File: config.mk
export PLATFORM = asap7
export DESIGN_NAME = spi_adc_responder_flat
export DESIGN_NICKNAME = d
export VERILOG_FILES = /design/src/rtl/spi_adc_responder_if.sv /design/src/rtl/spi_adc_responder.sv /design/src/flat_wrapper.sv
export SDC_FILE = /design/constraint.sdc
export NUM_CORES = 1
export LEC_CHECK = 0
export BUFFER_PORTS_ARGS = -buffer_cell BUFx2_ASAP7_75t_R
export CAP_MARGIN = 30
export CORE_MARGIN = 1
export CORE_UTILIZATION = 54
export CORNER = TC
export DETAILED_ROUTE_END_ITERATION = 12
export PLACE_DENSITY = 0.75
export SLEW_MARGIN = 40
export SYNTH_ARGS = -nofsm -noshare
export SYNTH_HDL_FRONTEND = slang
export SYNTH_SLANG_ARGS = --single-unit
export TNS_END_PERCENT = 5
File: constraint.sdc
# times in ps, capacitances in fF
create_clock -name S_AXI_ACLK -period 570 [get_ports S_AXI_ACLK]
set_input_delay 28.5 -clock S_AXI_ACLK [delete_from_list [all_inputs] [get_ports S_AXI_ACLK]]
set_output_delay 28.5 -clock S_AXI_ACLK [all_outputs]
set_load 1 [all_outputs]
File: src/rtl/spi_adc_responder_if.sv
// Link bundle between the ADC serial master and the responder: frame control, serial lines,
// the per-conversion inputs, and the responder's receive and status outputs.
interface spi_adc_responder_if #(
  parameter int MAX_BITS = 24
);
  logic                CONV;
  logic                SCK;
  logic                SDI;
  logic                SDO;
  logic [4:0]          ndb;
  logic [MAX_BITS-1:0] adc_sample;
  logic [MAX_BITS-1:0] rx_data;
  logic                rx_valid;
  logic                short_frame;
  logic                busy;

  modport master (
    output CONV, SCK, SDI, ndb, adc_sample,
    input  SDO, rx_data, rx_valid, short_frame, busy
  );

  modport slave (
    input  CONV, SCK, SDI, ndb, adc_sample,
    output SDO, rx_data, rx_valid, short_frame, busy
  );
endinterface

File: src/rtl/spi_adc_responder.sv
// ADC emulator on the CONV/SCK/SDI/SDO link: latches a sample at CONV rise and shifts it out MSB-first.
// It also captures the master's SDI word. Link inputs are sampled on S_AXI_ACLK and are never used as clocks.
module spi_adc_responder #(
  parameter int MAX_BITS = 24
) (
  input  logic                  S_AXI_ACLK,
  input  logic                  S_AXI_ARESET,
  spi_adc_responder_if.slave    link
);

  typedef enum logic [1:0] {IDLE, CONVERT, SHIFT, DONE} state_e;

  localparam logic [4:0] MAXB = 5'(MAX_BITS);

  state_e              state_q, state_d;
  logic                conv_q, sck_q;
  logic [4:0]          ndb_l_q, ndb_l_d;
  logic [4:0]          bitcnt_q, bitcnt_d;
  logic [MAX_BITS-1:0] hold_q, hold_d;
  logic [MAX_BITS-1:0] tx_sr_q, tx_sr_d;
  logic [MAX_BITS-1:0] rx_sr_q, rx_sr_d;
  logic [MAX_BITS-1:0] rx_data_q, rx_data_d;
  logic                sdo_q, sdo_d;
  logic                rx_valid_q, rx_valid_d;
  logic                short_q, short_d;
  logic                busy_q, busy_d;

  logic                conv_rise, conv_fall, sck_rise, sck_fall;
  logic [4:0]          ndb_clamped;
  logic [MAX_BITS-1:0] rx_shifted;

  assign conv_rise   = link.CONV & ~conv_q;
  assign conv_fall   = ~link.CONV & conv_q;
  assign sck_rise    = link.SCK & ~sck_q;
  assign sck_fall    = ~link.SCK & sck_q;
  assign ndb_clamped = (link.ndb > MAXB) ? MAXB : link.ndb;
  assign rx_shifted  = {rx_sr_q[MAX_BITS-2:0], link.SDI};

  always_comb begin
    state_d    = state_q;
    ndb_l_d    = ndb_l_q;
    bitcnt_d   = bitcnt_q;
    hold_d     = hold_q;
    tx_sr_d    = tx_sr_q;
    rx_sr_d    = rx_sr_q;
    rx_data_d  = rx_data_q;
    rx_valid_d = 1'b0;
    short_d    = 1'b0;

    case (state_q)
      IDLE, DONE: begin
        if (conv_rise) begin
          state_d  = CONVERT;
          ndb_l_d  = ndb_clamped;
          hold_d   = link.adc_sample;
          bitcnt_d = 5'd0;
        end
      end
      CONVERT: begin
        if (conv_fall) begin
          state_d = (ndb_l_q != 5'd0) ? SHIFT : DONE;
          // Left-justify so the frame's MSB sits at the top of the shifter.
          tx_sr_d = hold_q << (MAXB - ndb_l_q);
        end
      end
      SHIFT: begin
        // A new conversion overrides any SCK edge in the same cycle.
        if (conv_rise) begin
          state_d  = CONVERT;
          short_d  = (bitcnt_q < ndb_l_q);
          ndb_l_d  = ndb_clamped;
          hold_d   = link.adc_sample;
          bitcnt_d = 5'd0;
        end else if (sck_rise) begin
          rx_sr_d  = rx_shifted;
          bitcnt_d = bitcnt_q + 5'd1;
          if (bitcnt_d == ndb_l_q) begin
            rx_data_d  = rx_shifted & ({MAX_BITS{1'b1}} >> (MAXB - ndb_l_q));
            rx_valid_d = 1'b1;
          end
        end else if (sck_fall) begin
          tx_sr_d = tx_sr_q << 1;
          if (bitcnt_q == ndb_l_q) state_d = DONE;
        end
      end
      default: state_d = IDLE;
    endcase

    sdo_d  = (state_d == SHIFT) ? tx_sr_d[MAX_BITS-1] : 1'b0;
    busy_d = (state_d == CONVERT) || (state_d == SHIFT);
  end

  always_ff @(posedge S_AXI_ACLK) begin
    if (S_AXI_ARESET) begin
      state_q    <= IDLE;
      conv_q     <= 1'b0;
      sck_q      <= 1'b0;
      ndb_l_q    <= 5'd0;
      bitcnt_q   <= 5'd0;
      hold_q     <= '0;
      tx_sr_q    <= '0;
      rx_sr_q    <= '0;
      rx_data_q  <= '0;
      sdo_q      <= 1'b0;
      rx_valid_q <= 1'b0;
      short_q    <= 1'b0;
      busy_q     <= 1'b0;
    end else begin
      state_q    <= state_d;
      conv_q     <= link.CONV;
      sck_q      <= link.SCK;
      ndb_l_q    <= ndb_l_d;
      bitcnt_q   <= bitcnt_d;
      hold_q     <= hold_d;
      tx_sr_q    <= tx_sr_d;
      rx_sr_q    <= rx_sr_d;
      rx_data_q  <= rx_data_d;
      sdo_q      <= sdo_d;
      rx_valid_q <= rx_valid_d;
      short_q    <= short_d;
      busy_q     <= busy_d;
    end
  end

  assign link.SDO         = sdo_q;
  assign link.rx_data     = rx_data_q;
  assign link.rx_valid    = rx_valid_q;
  assign link.short_frame = short_q;
  assign link.busy        = busy_q;

endmodule

File: src/flat_wrapper.sv
// flat-port wrapper written by rule: the top's interface ports become plain ports
module spi_adc_responder_flat 
#(
  parameter int MAX_BITS = 24
)
  (S_AXI_ACLK, S_AXI_ARESET, link_CONV, link_SCK, link_SDI, link_ndb, link_adc_sample, link_SDO, link_rx_data, link_rx_valid, link_short_frame, link_busy);
  spi_adc_responder_if #(.MAX_BITS(MAX_BITS)) link_i ();
  input  logic S_AXI_ACLK;
  input  logic S_AXI_ARESET;
  input wire logic [$bits(link_i.CONV)-1:0] link_CONV;
  input wire logic [$bits(link_i.SCK)-1:0] link_SCK;
  input wire logic [$bits(link_i.SDI)-1:0] link_SDI;
  input wire logic [$bits(link_i.ndb)-1:0] link_ndb;
  input wire logic [$bits(link_i.adc_sample)-1:0] link_adc_sample;
  output wire logic [$bits(link_i.SDO)-1:0] link_SDO;
  output wire logic [$bits(link_i.rx_data)-1:0] link_rx_data;
  output wire logic [$bits(link_i.rx_valid)-1:0] link_rx_valid;
  output wire logic [$bits(link_i.short_frame)-1:0] link_short_frame;
  output wire logic [$bits(link_i.busy)-1:0] link_busy;
  assign link_i.CONV = link_CONV;
  assign link_i.SCK = link_SCK;
  assign link_i.SDI = link_SDI;
  assign link_i.ndb = link_ndb;
  assign link_i.adc_sample = link_adc_sample;
  assign link_SDO = link_i.SDO;
  assign link_rx_data = link_i.rx_data;
  assign link_rx_valid = link_i.rx_valid;
  assign link_short_frame = link_i.short_frame;
  assign link_busy = link_i.busy;
  spi_adc_responder #(.MAX_BITS(MAX_BITS)) u_core (.S_AXI_ACLK(S_AXI_ACLK), .S_AXI_ARESET(S_AXI_ARESET), .link(link_i));
endmodule
==> flow_summary.json, run 1 <==
{
  "hold_depth": 4,
  "postCtsHoldBufs": 56,
  "cp_max_fo": 26,
  "ys_seq_area_share_pct": 34.3,
  "cts_tree": "done",
  "mostFrequentLayoutCells": "120 x BUFx2, 113 x DFFHQNx1, 101 x OA211x2, 81 x OR3x1, 64 x NAND2x1",
  "drt-initial-drc-count": 296,
  "synth_comb_area_leader": "compound AO/OA/AOI/OAI gates",
  "dr_total_vias": 7508,
  "crit_path_max_incr_delay_ps": 83,
  "synth_area_um2": 96.0,
  "yosys.area_share.simple_pct": 24.7,
  "hpwlAfterDp_mm": 1.43,
  "crit_chain": "INVx1 -> OA21x2 -> OR5x1 -> NAND2x2 -> OAI22x1",
  "final_common_cell": "BUFx2",
  "cts_root_buffer": "BUFx4",
  "period_share_pct": 75.1,
  "synth_compound_area_share_pct": 29.4,
  "track_usage_pct": 10.8,
  "grt_use_m4_pct": 3.05,
  "use_m3_pct": 21.0,
  "grt_busiest_layer": "M2",
  "drt_wl_total_mm": 2.06,
  "stdcell_count": 960,
  "design.core.area_um2": 176,
  "dp_cells": 868,
  "synth_xor_area_share_pct": 3.02,
  "fin_skew_ps": 7.95,
  "drive_above_1_share_pct": 45.5,
  "synthAdderAreaFrac_pct": 0.410,
  "ant_nets": 0,
  "dr.pass1.iters": 4,
  "totalNegativeSetupSlack_ps": 0,
  "die_h_um": 15.3,
  "p_leak_nw": 105,
  "design_area_um2": 109,
  "synth_nets": 798,
  "portBuffers": 61,
  "drc": 0,
  "use_m2_pct": 26.0,
  "cts_sinks": 113,
  "grt_pass1_wl_mm": 3.27,
  "ys_types": 37,
  "finalSetupViolations": 0,
  "critical_path.reg2reg.endpoint": "u_core.link.rx_data[6]$_SDFFE_PP0P_",
  "gp_congestion": 0.569,
  "max_freq_mhz": 2340,
  "fin_nets": 883,
  "fin_hold_ws_ps": 4.63,
  "nFillCells": 890,
  "pre_cts_ws_ps": 161,
  "min-delay-start": "S_AXI_ARESET",
  "diodes": 0,
  "initial_core_util_pct": 54.6,
  "overflow": 0,
  "hold_viol_final": 0,
  "ff2ff_setup_slack_ps": 142,
  "critPathArrivalTime_ps": 501,
  "holdPathEnd": "u_core.link.rx_data[20]$_SDFFE_PP0P_",
  "dieArea_um2": 235,
  "num_rows": 49,
  "cp-end-kind": "register",
  "yosys_register_bits": 113,
  "ys_warn_count": 1,
  "ctsResizeCount": 0,
  "rsz0062_at_grt": "no",
  "start_kind": "register",
  "clock_path_buffers": 2,
  "cap_violations": 0,
  "powerDensity_nw_per_um2": 5990,
  "die_x_um": 15.3,
  "wl_per_cell_um": 2.15,
  "clk_latency_ps": 87,
  "htreeDepth": 4,
  "worst_slack_ps": 142,
  "cts_setup_buffers": 0,
  "slowest_stage": "DFFHQNx1",
  "routed_via_density": 7.82,
  "fin_crit_ps": 428,
  "grt_pass1_vias": 6751,
  "slew_viol_final": 0,
  "status": "finished, final reports clean",
  "r2r_cells": 5,
  "cts-buffers-inserted": 17,
  "cp.required_ps": 643,
  "r2r_start": "u_core.ndb_l_q[0]$_SDFFE_PP0P_",
  "max-slew-margin-rel_pct": 43.2,
  "placed_area_um2": 99.2,
  "hold_class": "in2reg",
  "io_pins": 62,
  "worstSetupPathType": "reg2reg",
  "path_clk_slew_ps": 15,
  "fin_util_pct": 62.3,
  "peakVddDrop_mv": 2.28,
  "power.total_mw": 0.655,
  "grt_max_degree": 67,
  "worstMarginPinSlew_ps": 182,
  "syn_to_final_growth_pct": 13.9,
  "avgSynthCellArea_um2": 0.126,
  "synthCells": 764
}
==> sequential cells by signal, indices dropped and copies added (netlist names) <==
| register | count |
|---|---|
| u_core.bitcnt_q | 5 |
| u_core.conv_q | 1 |
| u_core.hold_q | 24 |
| u_core.link.SDO | 1 |
| u_core.link.busy | 1 |
| u_core.link.rx_data | 24 |
| u_core.link.rx_valid | 1 |
| u_core.link.short_frame | 1 |
| u_core.ndb_l_q | 5 |
| u_core.rx_sr_q | 23 |
| u_core.sck_q | 1 |
| u_core.state_q | 2 |
| u_core.tx_sr_q | 24 |
==> synthesized netlist by cell type (all sizes together) <==
cell type | instances | area share, %
NOR3 | 2 | 0.33
AO211 | 2 | 0.49
OR5 | 3 | 0.36
OR4 | 9 | 0.96
OA21 | 37 | 3.9
OAI21 | 12 | 1.5
AOI221 | 1 | 0.21
XNOR2 | 11 | 1.8
INV | 61 | 2.8
MAJ | 3 | 0.41
DFFHQN | 113 | 34
XOR2 | 7 | 1.2
AND5 | 3 | 0.36
NOR2 | 18 | 1.6
OA211 | 101 | 12
OA31 | 2 | 0.46
AO21 | 38 | 3.5
AO33 | 1 | 0.15
AO32 | 2 | 0.24
AOI211 | 4 | 0.73
BUF | 65 | 5.5
AOI21 | 18 | 2.2
OR2 | 43 | 4.0
OR3 | 83 | 7.6
AND2 | 16 | 1.5
AO31 | 3 | 0.73
NAND2 | 65 | 6.0
AND4 | 4 | 0.43
OAI22 | 20 | 3.0
AND3 | 17 | 1.5
==> cells by family (layout without fill, tap and decap cells) <==
group	count (synthesis)	count (layout)
AO/OA/AOI/OAI	241	241
XOR/XNOR	18	18
adder cells (fa/ha/maj)	3	3
buffers and inverters	126	224
flip-flops	113	113
AND/OR/NAND/NOR	263	263
==> power by group <==
group / internal, mW / switching (mW)
Sequential: 0.246 / 0.0109
Combinational: 0.0610 / 0.0651
Clock: 0.157 / 0.115
Total: 0.464 / 0.191
==> area by class of cell <==
cell class	instances	area, um2	share of cell area, %
clock buffers	20	3.99	3.65
well taps	98	2.86	2.61
clock inverters	12	1.59	1.45
multi-input cells	525	55.2	50.4
flip-flops and latches	113	33.0	30.1
repair buffers	131	10.2	9.29
inverters	61	2.67	2.44
==> worst max-delay path by stage <==
stage / start / to / depth (start not counted)
2_1_floorplan: u_core.state_q[1]$_SDFF_PP0_ / u_core.link.rx_data[21]$_SDFFE_PP0P_ / 9
3_3_place_gp: u_core.ndb_l_q[0]$_SDFFE_PP0P_ / u_core.link.rx_data[6]$_SDFFE_PP0P_ / 5
3_5_place_dp: u_core.ndb_l_q[0]$_SDFFE_PP0P_ / u_core.link.rx_data[6]$_SDFFE_PP0P_ / 5
4_1_cts: u_core.ndb_l_q[0]$_SDFFE_PP0P_ / u_core.link.rx_data[6]$_SDFFE_PP0P_ / 5
5_1_grt: u_core.ndb_l_q[0]$_SDFFE_PP0P_ / u_core.link.rx_data[1]$_SDFFE_PP0P_ / 5
6_report: u_core.ndb_l_q[0]$_SDFFE_PP0P_ / u_core.link.rx_data[6]$_SDFFE_PP0P_ / 5
==> metal layers <==
metal / part of all wire (%) / wire [um] / vias to the layer above
M6: 0.048 / 1 / 0
M3: 49 / 1010 / 489
M1: - / - / 2877
M4: 10 / 216 / 50
M5: 2.1 / 44 / 2
M7: 0 / 0 / -
M2: 38 / 794 / 4090
==> critical path: cells and delay by family, from the launching register on <==
family          cells  cell delay [ps]
compound gates      2               71
simple gates        2              163
buf+inv             1               82
flops               1               83
Power figures use the tool's default switching activity.
==> run 2, diff against run 1 <==
- ABC_AREA: not set -> 1
- clock period: 570 -> 430 ps (I/O delays scaled with it)
==> run 2 against run 1 <==
  * Routed wire length is 1.1% lower
  * Final area is 6.0% higher
  * Clock-buffer cell count is 1 lower
  * Via count is 1.9% lower
  * Largest cell class unchanged
  * Largest power group unchanged
==> flow_summary.json, run 2 <==
{
  "status": "finished, final reports clean",
  "drt_wl_total_mm": 2.04,
  "cp_common_cell": "NAND2x1",
  "grt_pass1_wl_mm": 3.35,
  "max-slew-margin-rel_pct": 59.8,
  "cp_max_fo": 25,
  "drt-initial-drc-count": 161,
  "gp_congestion": 0.552,
  "yosys_register_bits": 113,
  "rsz0062_at_grt": "no",
  "cts_setup_buffers": 0,
  "fin_crit_ps": 385,
  "cts_root_buffer": "BUFx4",
  "crit_chain": "INVx1 -> NAND2x1 -> OR4x1 -> INVx3 -> NAND3x2 -> NOR2x2 -> NAND2x1 -> OAI21x1",
  "final_common_cell": "BUFx2",
  "ys_seq_area_share_pct": 33.2,
  "grt_max_degree": 60,
  "cts_sinks": 113,
  "fin_util_pct": 64.9,
  "path_clk_slew_ps": 17,
  "wl_m3_mm": 1.02,
  "hold_class": "in2reg",
  "io_pins": 62,
  "p_leak_nw": 107,
  "synth_nets": 838,
  "cts-buffers-inserted": 17,
  "num_rows": 49,
  "slowest_stage": "DFFHQNx1",
  "initial_core_util_pct": 55.5,
  "critPathArrivalTime_ps": 451,
  "synth_area_leaders": "DFFHQNx1 33%, AOI21x1 8.4%, OA21x2 7.5%, OAI21x1 6.6%, NAND2x1 5.1%",
  "finalSetupViolations": 0,
  "ys.flop_type": "DFFHQNx1",
  "avgSynthCellArea_um2": 0.123,
  "cp.required_ps": 495,
  "track_usage_pct": 10.6,
  "grt_pass1_vias": 6848,
  "ctsResizeCount": 0,
  "overflow": 0,
  "max_freq_mhz": 2590,
  "design.core.area_um2": 179,
  "ys_top_cells_by_count": "113 x DFFHQNx1, 96 x INVx1, 73 x OA21x2",
  "synth_area_um2": 99.1,
  "ys_types": 36,
  "drive_above_1_share_pct": 36.7,
  "totalNegativeSetupSlack_ps": 0,
  "m4_length_um": 183,
  "worstMarginPinSlew_ps": 129,
  "hpwlAfterDp_mm": 1.43,
  "dr_total_vias": 7369,
  "ant_nets": 0,
  "syn_to_final_growth_pct": 17.0,
  "mostFrequentLayoutCells": "150 x BUFx2, 112 x DFFHQNx1, 96 x INVx1, 73 x OA21x2, 71 x AOI21x1",
  "fin_skew_ps": 5.19,
  "cp-end-kind": "register",
  "synth-async-reset-ratio_pct": 0,
  "clk_latency_ps": 84,
  "placed_area_um2": 103,
  "slew_viol_final": 0,
  "hold_viol_final": 0,
  "wl_per_cell_um": 1.95,
  "start_kind": "register",
  "dr.pass1.iters": 4,
  "synth_top_area_share_pct": 33.2,
  "routed_via_density": 7.04,
  "drc": 0,
  "diodes": 0,
  "postCtsHoldBufs": 84,
  "cts_tree": "done",
  "synthCells": 804,
  "period_share_pct": 89.6,
  "drt-m2-wl_um": 797,
  "powerDensity_nw_per_um2": 7910,
  "yosys.area.top_type": "DFFHQNx1",
  "dieArea_um2": 242,
  "crit_path_max_incr_delay_ps": 59,
  "ys_warn_count": 1,
  "design_area_um2": 116,
  "fin_nets": 969,
  "die_x_um": 15.5,
  "power.total_mw": 0.918,
  "peakVddDrop_mv": 2.66,
  "yosysMostFrequentCell": "DFFHQNx1",
  "portBuffers": 61,
  "worstSetupPathType": "reg2reg",
  "nFillCells": 880,
  "cap_violations": 0,
  "htreeDepth": 4,
  "die_h_um": 15.5,
  "clock_path_buffers": 2
}
==> run 2: cell count changes after synthesis, moves of 30 or more <==
cell,delta
OA211x2,-86
AOI21x1,+53
OR3x1,-50
OAI21x1,+44
OR2x2,-40
NOR2x1,+39
OA21x2,+36
INVx1,+35
BUFx2,-30
==> run 2: area by class of cell <==
| type | instances | area, um2 | area share, % |
|---|---|---|---|
| Sequential cell | 113 | 33.0 | 28.4 |
| Tap cell | 98 | 2.86 | 2.46 |
| Multi-Input combinational cell | 536 | 56.6 | 48.8 |
| Clock inverter | 13 | 2.26 | 1.95 |
| Clock buffer | 19 | 4.01 | 3.46 |
| Timing Repair Buffer | 162 | 12.5 | 10.8 |
| Inverter | 105 | 4.81 | 4.15 |
==> run 2: cells by family (layout without fill, tap and decap cells) <==
group                     count (synthesis)  after routing  synth area share (%)
DFF                                     113            113                  33.2
buffers and inverters                   155            299                  9.66
AOI/OAI and AO/OA                       306            306                  34.1
and+or+nand+nor                         215            215                  20.6
xor gates and xnor gates                 15             15                  2.43
==> run 2: worst max-delay path: cells and delay by family, from the launching register on <==
family	cells	cell delay, ps
and+or+nand+nor	5	203
AOI/OAI and AO/OA	1	25
buffers and inverters	2	60
DFF	1	59
==> run 2: metal layers <==
metal / vias up / track usage [%] / part of all wire (%)
M7: - / 0 / 0
M6: 0 / 0 / 0
M5: 0 / 2.57 / 2.0
M4: 46 / 2.76 / 9.0
M3: 393 / 20.6 / 50
M2: 3969 / 25.4 / 39
M1: 2961 / - / -
==> run 2: worst paths after layout <==
path                                                             to                             from  slack, ps  cells past startpoint
worst max-delay path            u_core.link.rx_data[8]$_SDFFE_PP0P_     u_core.state_q[1]$_SDFF_PP0_         45                      8
worst max register to register  u_core.link.rx_data[8]$_SDFFE_PP0P_     u_core.state_q[1]$_SDFF_PP0_         45                      8
worst min register to register      u_core.rx_sr_q[21]$_SDFFE_PP0P_  u_core.rx_sr_q[20]$_SDFFE_PP0P_         51                      1
worst min-delay path                       u_core.conv_q$_SDFF_PP0_                        link_CONV          3                      4
==> run 2: power by group <==
part	switching [mW]	total [mW]	internal, mW
combinational	0.121	0.204	0.0824
sequential	0.0103	0.336	0.326
clock	0.163	0.378	0.215
==> run 2: stage by stage <==
| step | cells | setup WS, ps | hold WS, ps |
|---|---|---|---|
| floorplan | 804 | 136 | 23.8 |
| global placement | 923 | 66.6 | 46.5 |
| detailed placement | 923 | 60.3 | 47.2 |
| CTS | 1039 | 56.5 | 0.681 |
| global route | 1046 | 34.6 | 0.313 |
| finish | 1046 | 44.6 | 2.62 |
==> run 3, diff against run 2 <==
- BUFFER_PORTS_ARGS: -buffer_cell BUFx2_ASAP7_75t_R -> -buffer_cell BUFx4_ASAP7_75t_R
==> run 3 against run 2 <==
  * Utilization grew 0.13 points
  * Via count shrank 0.66%
  * Worst hold slack gained 1.3 ps
  * Setup slack gained 14 ps
  * Sequential power is essentially flat
  * Register-to-register slack gained 14 ps
  * Critical path type unchanged
  * Largest cell class unchanged
  * Highest routed layer unchanged
==> flow_summary.json, run 3 (synthesized netlist as in run 2, its figures left out) <==
{
  "status": "finished, final reports clean",
  "cts_tree": "done",
  "drt_wl_total_mm": 2.02,
  "hold_class": "in2reg",
  "cp-end-kind": "register",
  "drc": 0,
  "hold_viol_final": 0,
  "grt_pass1_vias": 6736,
  "wl_per_cell_um": 1.95,
  "fin_skew_ps": 5.30,
  "cts_root_buffer": "BUFx4",
  "powerDensity_nw_per_um2": 7930,
  "io_pins": 62,
  "holdPathEnd": "u_core.hold_q[16]$_SDFFE_PP0P_",
  "critPathArrivalTime_ps": 437,
  "worst_slack_ps": 58.6,
  "gp_congestion": 0.566,
  "worstSetupPathType": "reg2reg",
  "grt_pass1_wl_mm": 3.30,
  "cts-buffers-inserted": 17,
  "dr_total_vias": 7320,
  "min-delay-start": "link_adc_sample[16]",
  "hpwlAfterDp_mm": 1.43,
  "die_x_um": 15.5,
  "cts_sinks": 113,
  "finalSetupViolations": 0,
  "diodes": 0,
  "mostFrequentLayoutCells": "112 x DFFHQNx1, 96 x INVx1, 79 x BUFx2, 73 x OA21x2, 71 x AOI21x1",
  "pre_cts_ws_ps": 68.0,
  "grt_max_degree": 60,
  "overflow": 0,
  "die_h_um": 15.5,
  "cp.required_ps": 496,
  "dieArea_um2": 242,
  "dr.pass1.iters": 4,
  "ff2ff_setup_slack_ps": 59,
  "drive_above_1_share_pct": 36.0,
  "num_rows": 49,
  "final_common_cell": "DFFHQNx1",
  "portBuffers": 61,
  "path_clk_slew_ps": 15,
  "drt-initial-drc-count": 199,
  "r2r_cells": 7,
  "worstMarginPinSlew_ps": 135,
  "clk_latency_ps": 84,
  "period_share_pct": 86.4,
  "fin_nets": 958,
  "max-slew-margin-rel_pct": 57.7,
  "p_leak_nw": 111,
  "nFillCells": 892,
  "totalNegativeSetupSlack_ps": 0,
  "design.core.area_um2": 179,
  "hold_depth": 4,
  "cp_max_fo": 25,
  "r2r_start": "u_core.ndb_l_q[2]$_SDFFE_PP0P_",
  "start_kind": "register",
  "initial_core_util_pct": 55.5,
  "rsz0062_at_grt": "no",
  "critical_path.reg2reg.endpoint": "u_core.link.rx_data[7]$_SDFFE_PP0P_",
  "fin_crit_ps": 371,
  "max_freq_mhz": 2690,
  "cts_setup_buffers": 0,
  "track_usage_pct": 10.4,
  "htreeDepth": 4,
  "syn_to_final_growth_pct": 17.3,
  "routed_via_density": 7.07,
  "peakVddDrop_mv": 2.37,
  "clock_path_buffers": 2,
  "slew_viol_final": 0,
  "cap_violations": 0,
  "ant_nets": 0
}
-- run 3: how the worst max path moves through the flow --
stage                                   start                                    to  cells after the start
6_report       u_core.ndb_l_q[2]$_SDFFE_PP0P_   u_core.link.rx_data[7]$_SDFFE_PP0P_                      7
5_1_grt        u_core.ndb_l_q[2]$_SDFFE_PP0P_   u_core.link.rx_data[1]$_SDFFE_PP0P_                      7
4_1_cts        u_core.ndb_l_q[2]$_SDFFE_PP0P_   u_core.link.rx_data[9]$_SDFFE_PP0P_                      7
3_5_place_dp   u_core.ndb_l_q[2]$_SDFFE_PP0P_  u_core.link.rx_data[12]$_SDFFE_PP0P_                      7
3_3_place_gp   u_core.ndb_l_q[2]$_SDFFE_PP0P_  u_core.link.rx_data[12]$_SDFFE_PP0P_                      7
2_1_floorplan  u_core.ndb_l_q[0]$_SDFFE_PP0P_         u_core.tx_sr_q[23]$_SDFF_PP0_                     10
-- run 3: area by class of cell --
cell class              instances  area [um2]  share of cell area, %
multi-input cells             536        56.6                   48.7
inverters                     105        4.81                   4.14
flip-flops and latches        113        33.0                   28.4
well taps                      98        2.86                   2.46
clock inverters                 9       0.802                  0.690
repair buffers                151        13.5                   11.6
clock buffers                  23        4.71                   4.05
-- run 3: through the flow --
| step | instances | total power [mW] | utilization (%) | instance area (um2) | hold slack (ps) |
|---|---|---|---|---|---|
| finish | 1035 | 0.922 | 65.1 | 116 | 3.88 |
| global route | 1035 | 0.943 | 65.1 | 116 | 0.185 |
| CTS | 1022 | 0.919 | 64.3 | 115 | 0.274 |
| detailed placement | 924 | 0.533 | 58.5 | 104 | 53.0 |
| global placement | 924 | 0.531 | 58.5 | 104 | 51.7 |
| floorplan | 804 | 0.515 | - | 99.1 | 23.8 |
-- run 3: timing repair --
| item | 4_1_cts | 5_1_grt |
|---|---|---|
| gates resized for setup | 0 | 0 |
| endpoints found under the hold margin | 36 | 12 |
| hold buffers | 66 | 11 |
-- run 3: routing by layer --
metal / track usage, % / routed length (um) / vias up
M4: 2.78 / 169 / 44
M1: - / - / 2939
M2: 25.4 / 821 / 3969
M7: 0 / 0 / -
M6: 0 / 0 / 0
M5: 2.74 / 41 / 0
M3: 19.8 / 985 / 368
-- run 3: power by group --
group	switching (mW)	leakage, nW	internal [mW]	total (mW)
combinational	0.119	77.6	0.0828	0.202
clock	0.146	7.99	0.237	0.384
sequential	0.0102	25.0	0.326	0.336
-- run 3: worst max-delay path, cell delays in order, from the launching register on --
cell	delay [ps]
DFFHQNx1	92
XNOR2x2	56
AND3x4	29
NOR2x2	13
NAND3x2	13
NOR2x2	50
NAND2x1	59
OAI21x1	25
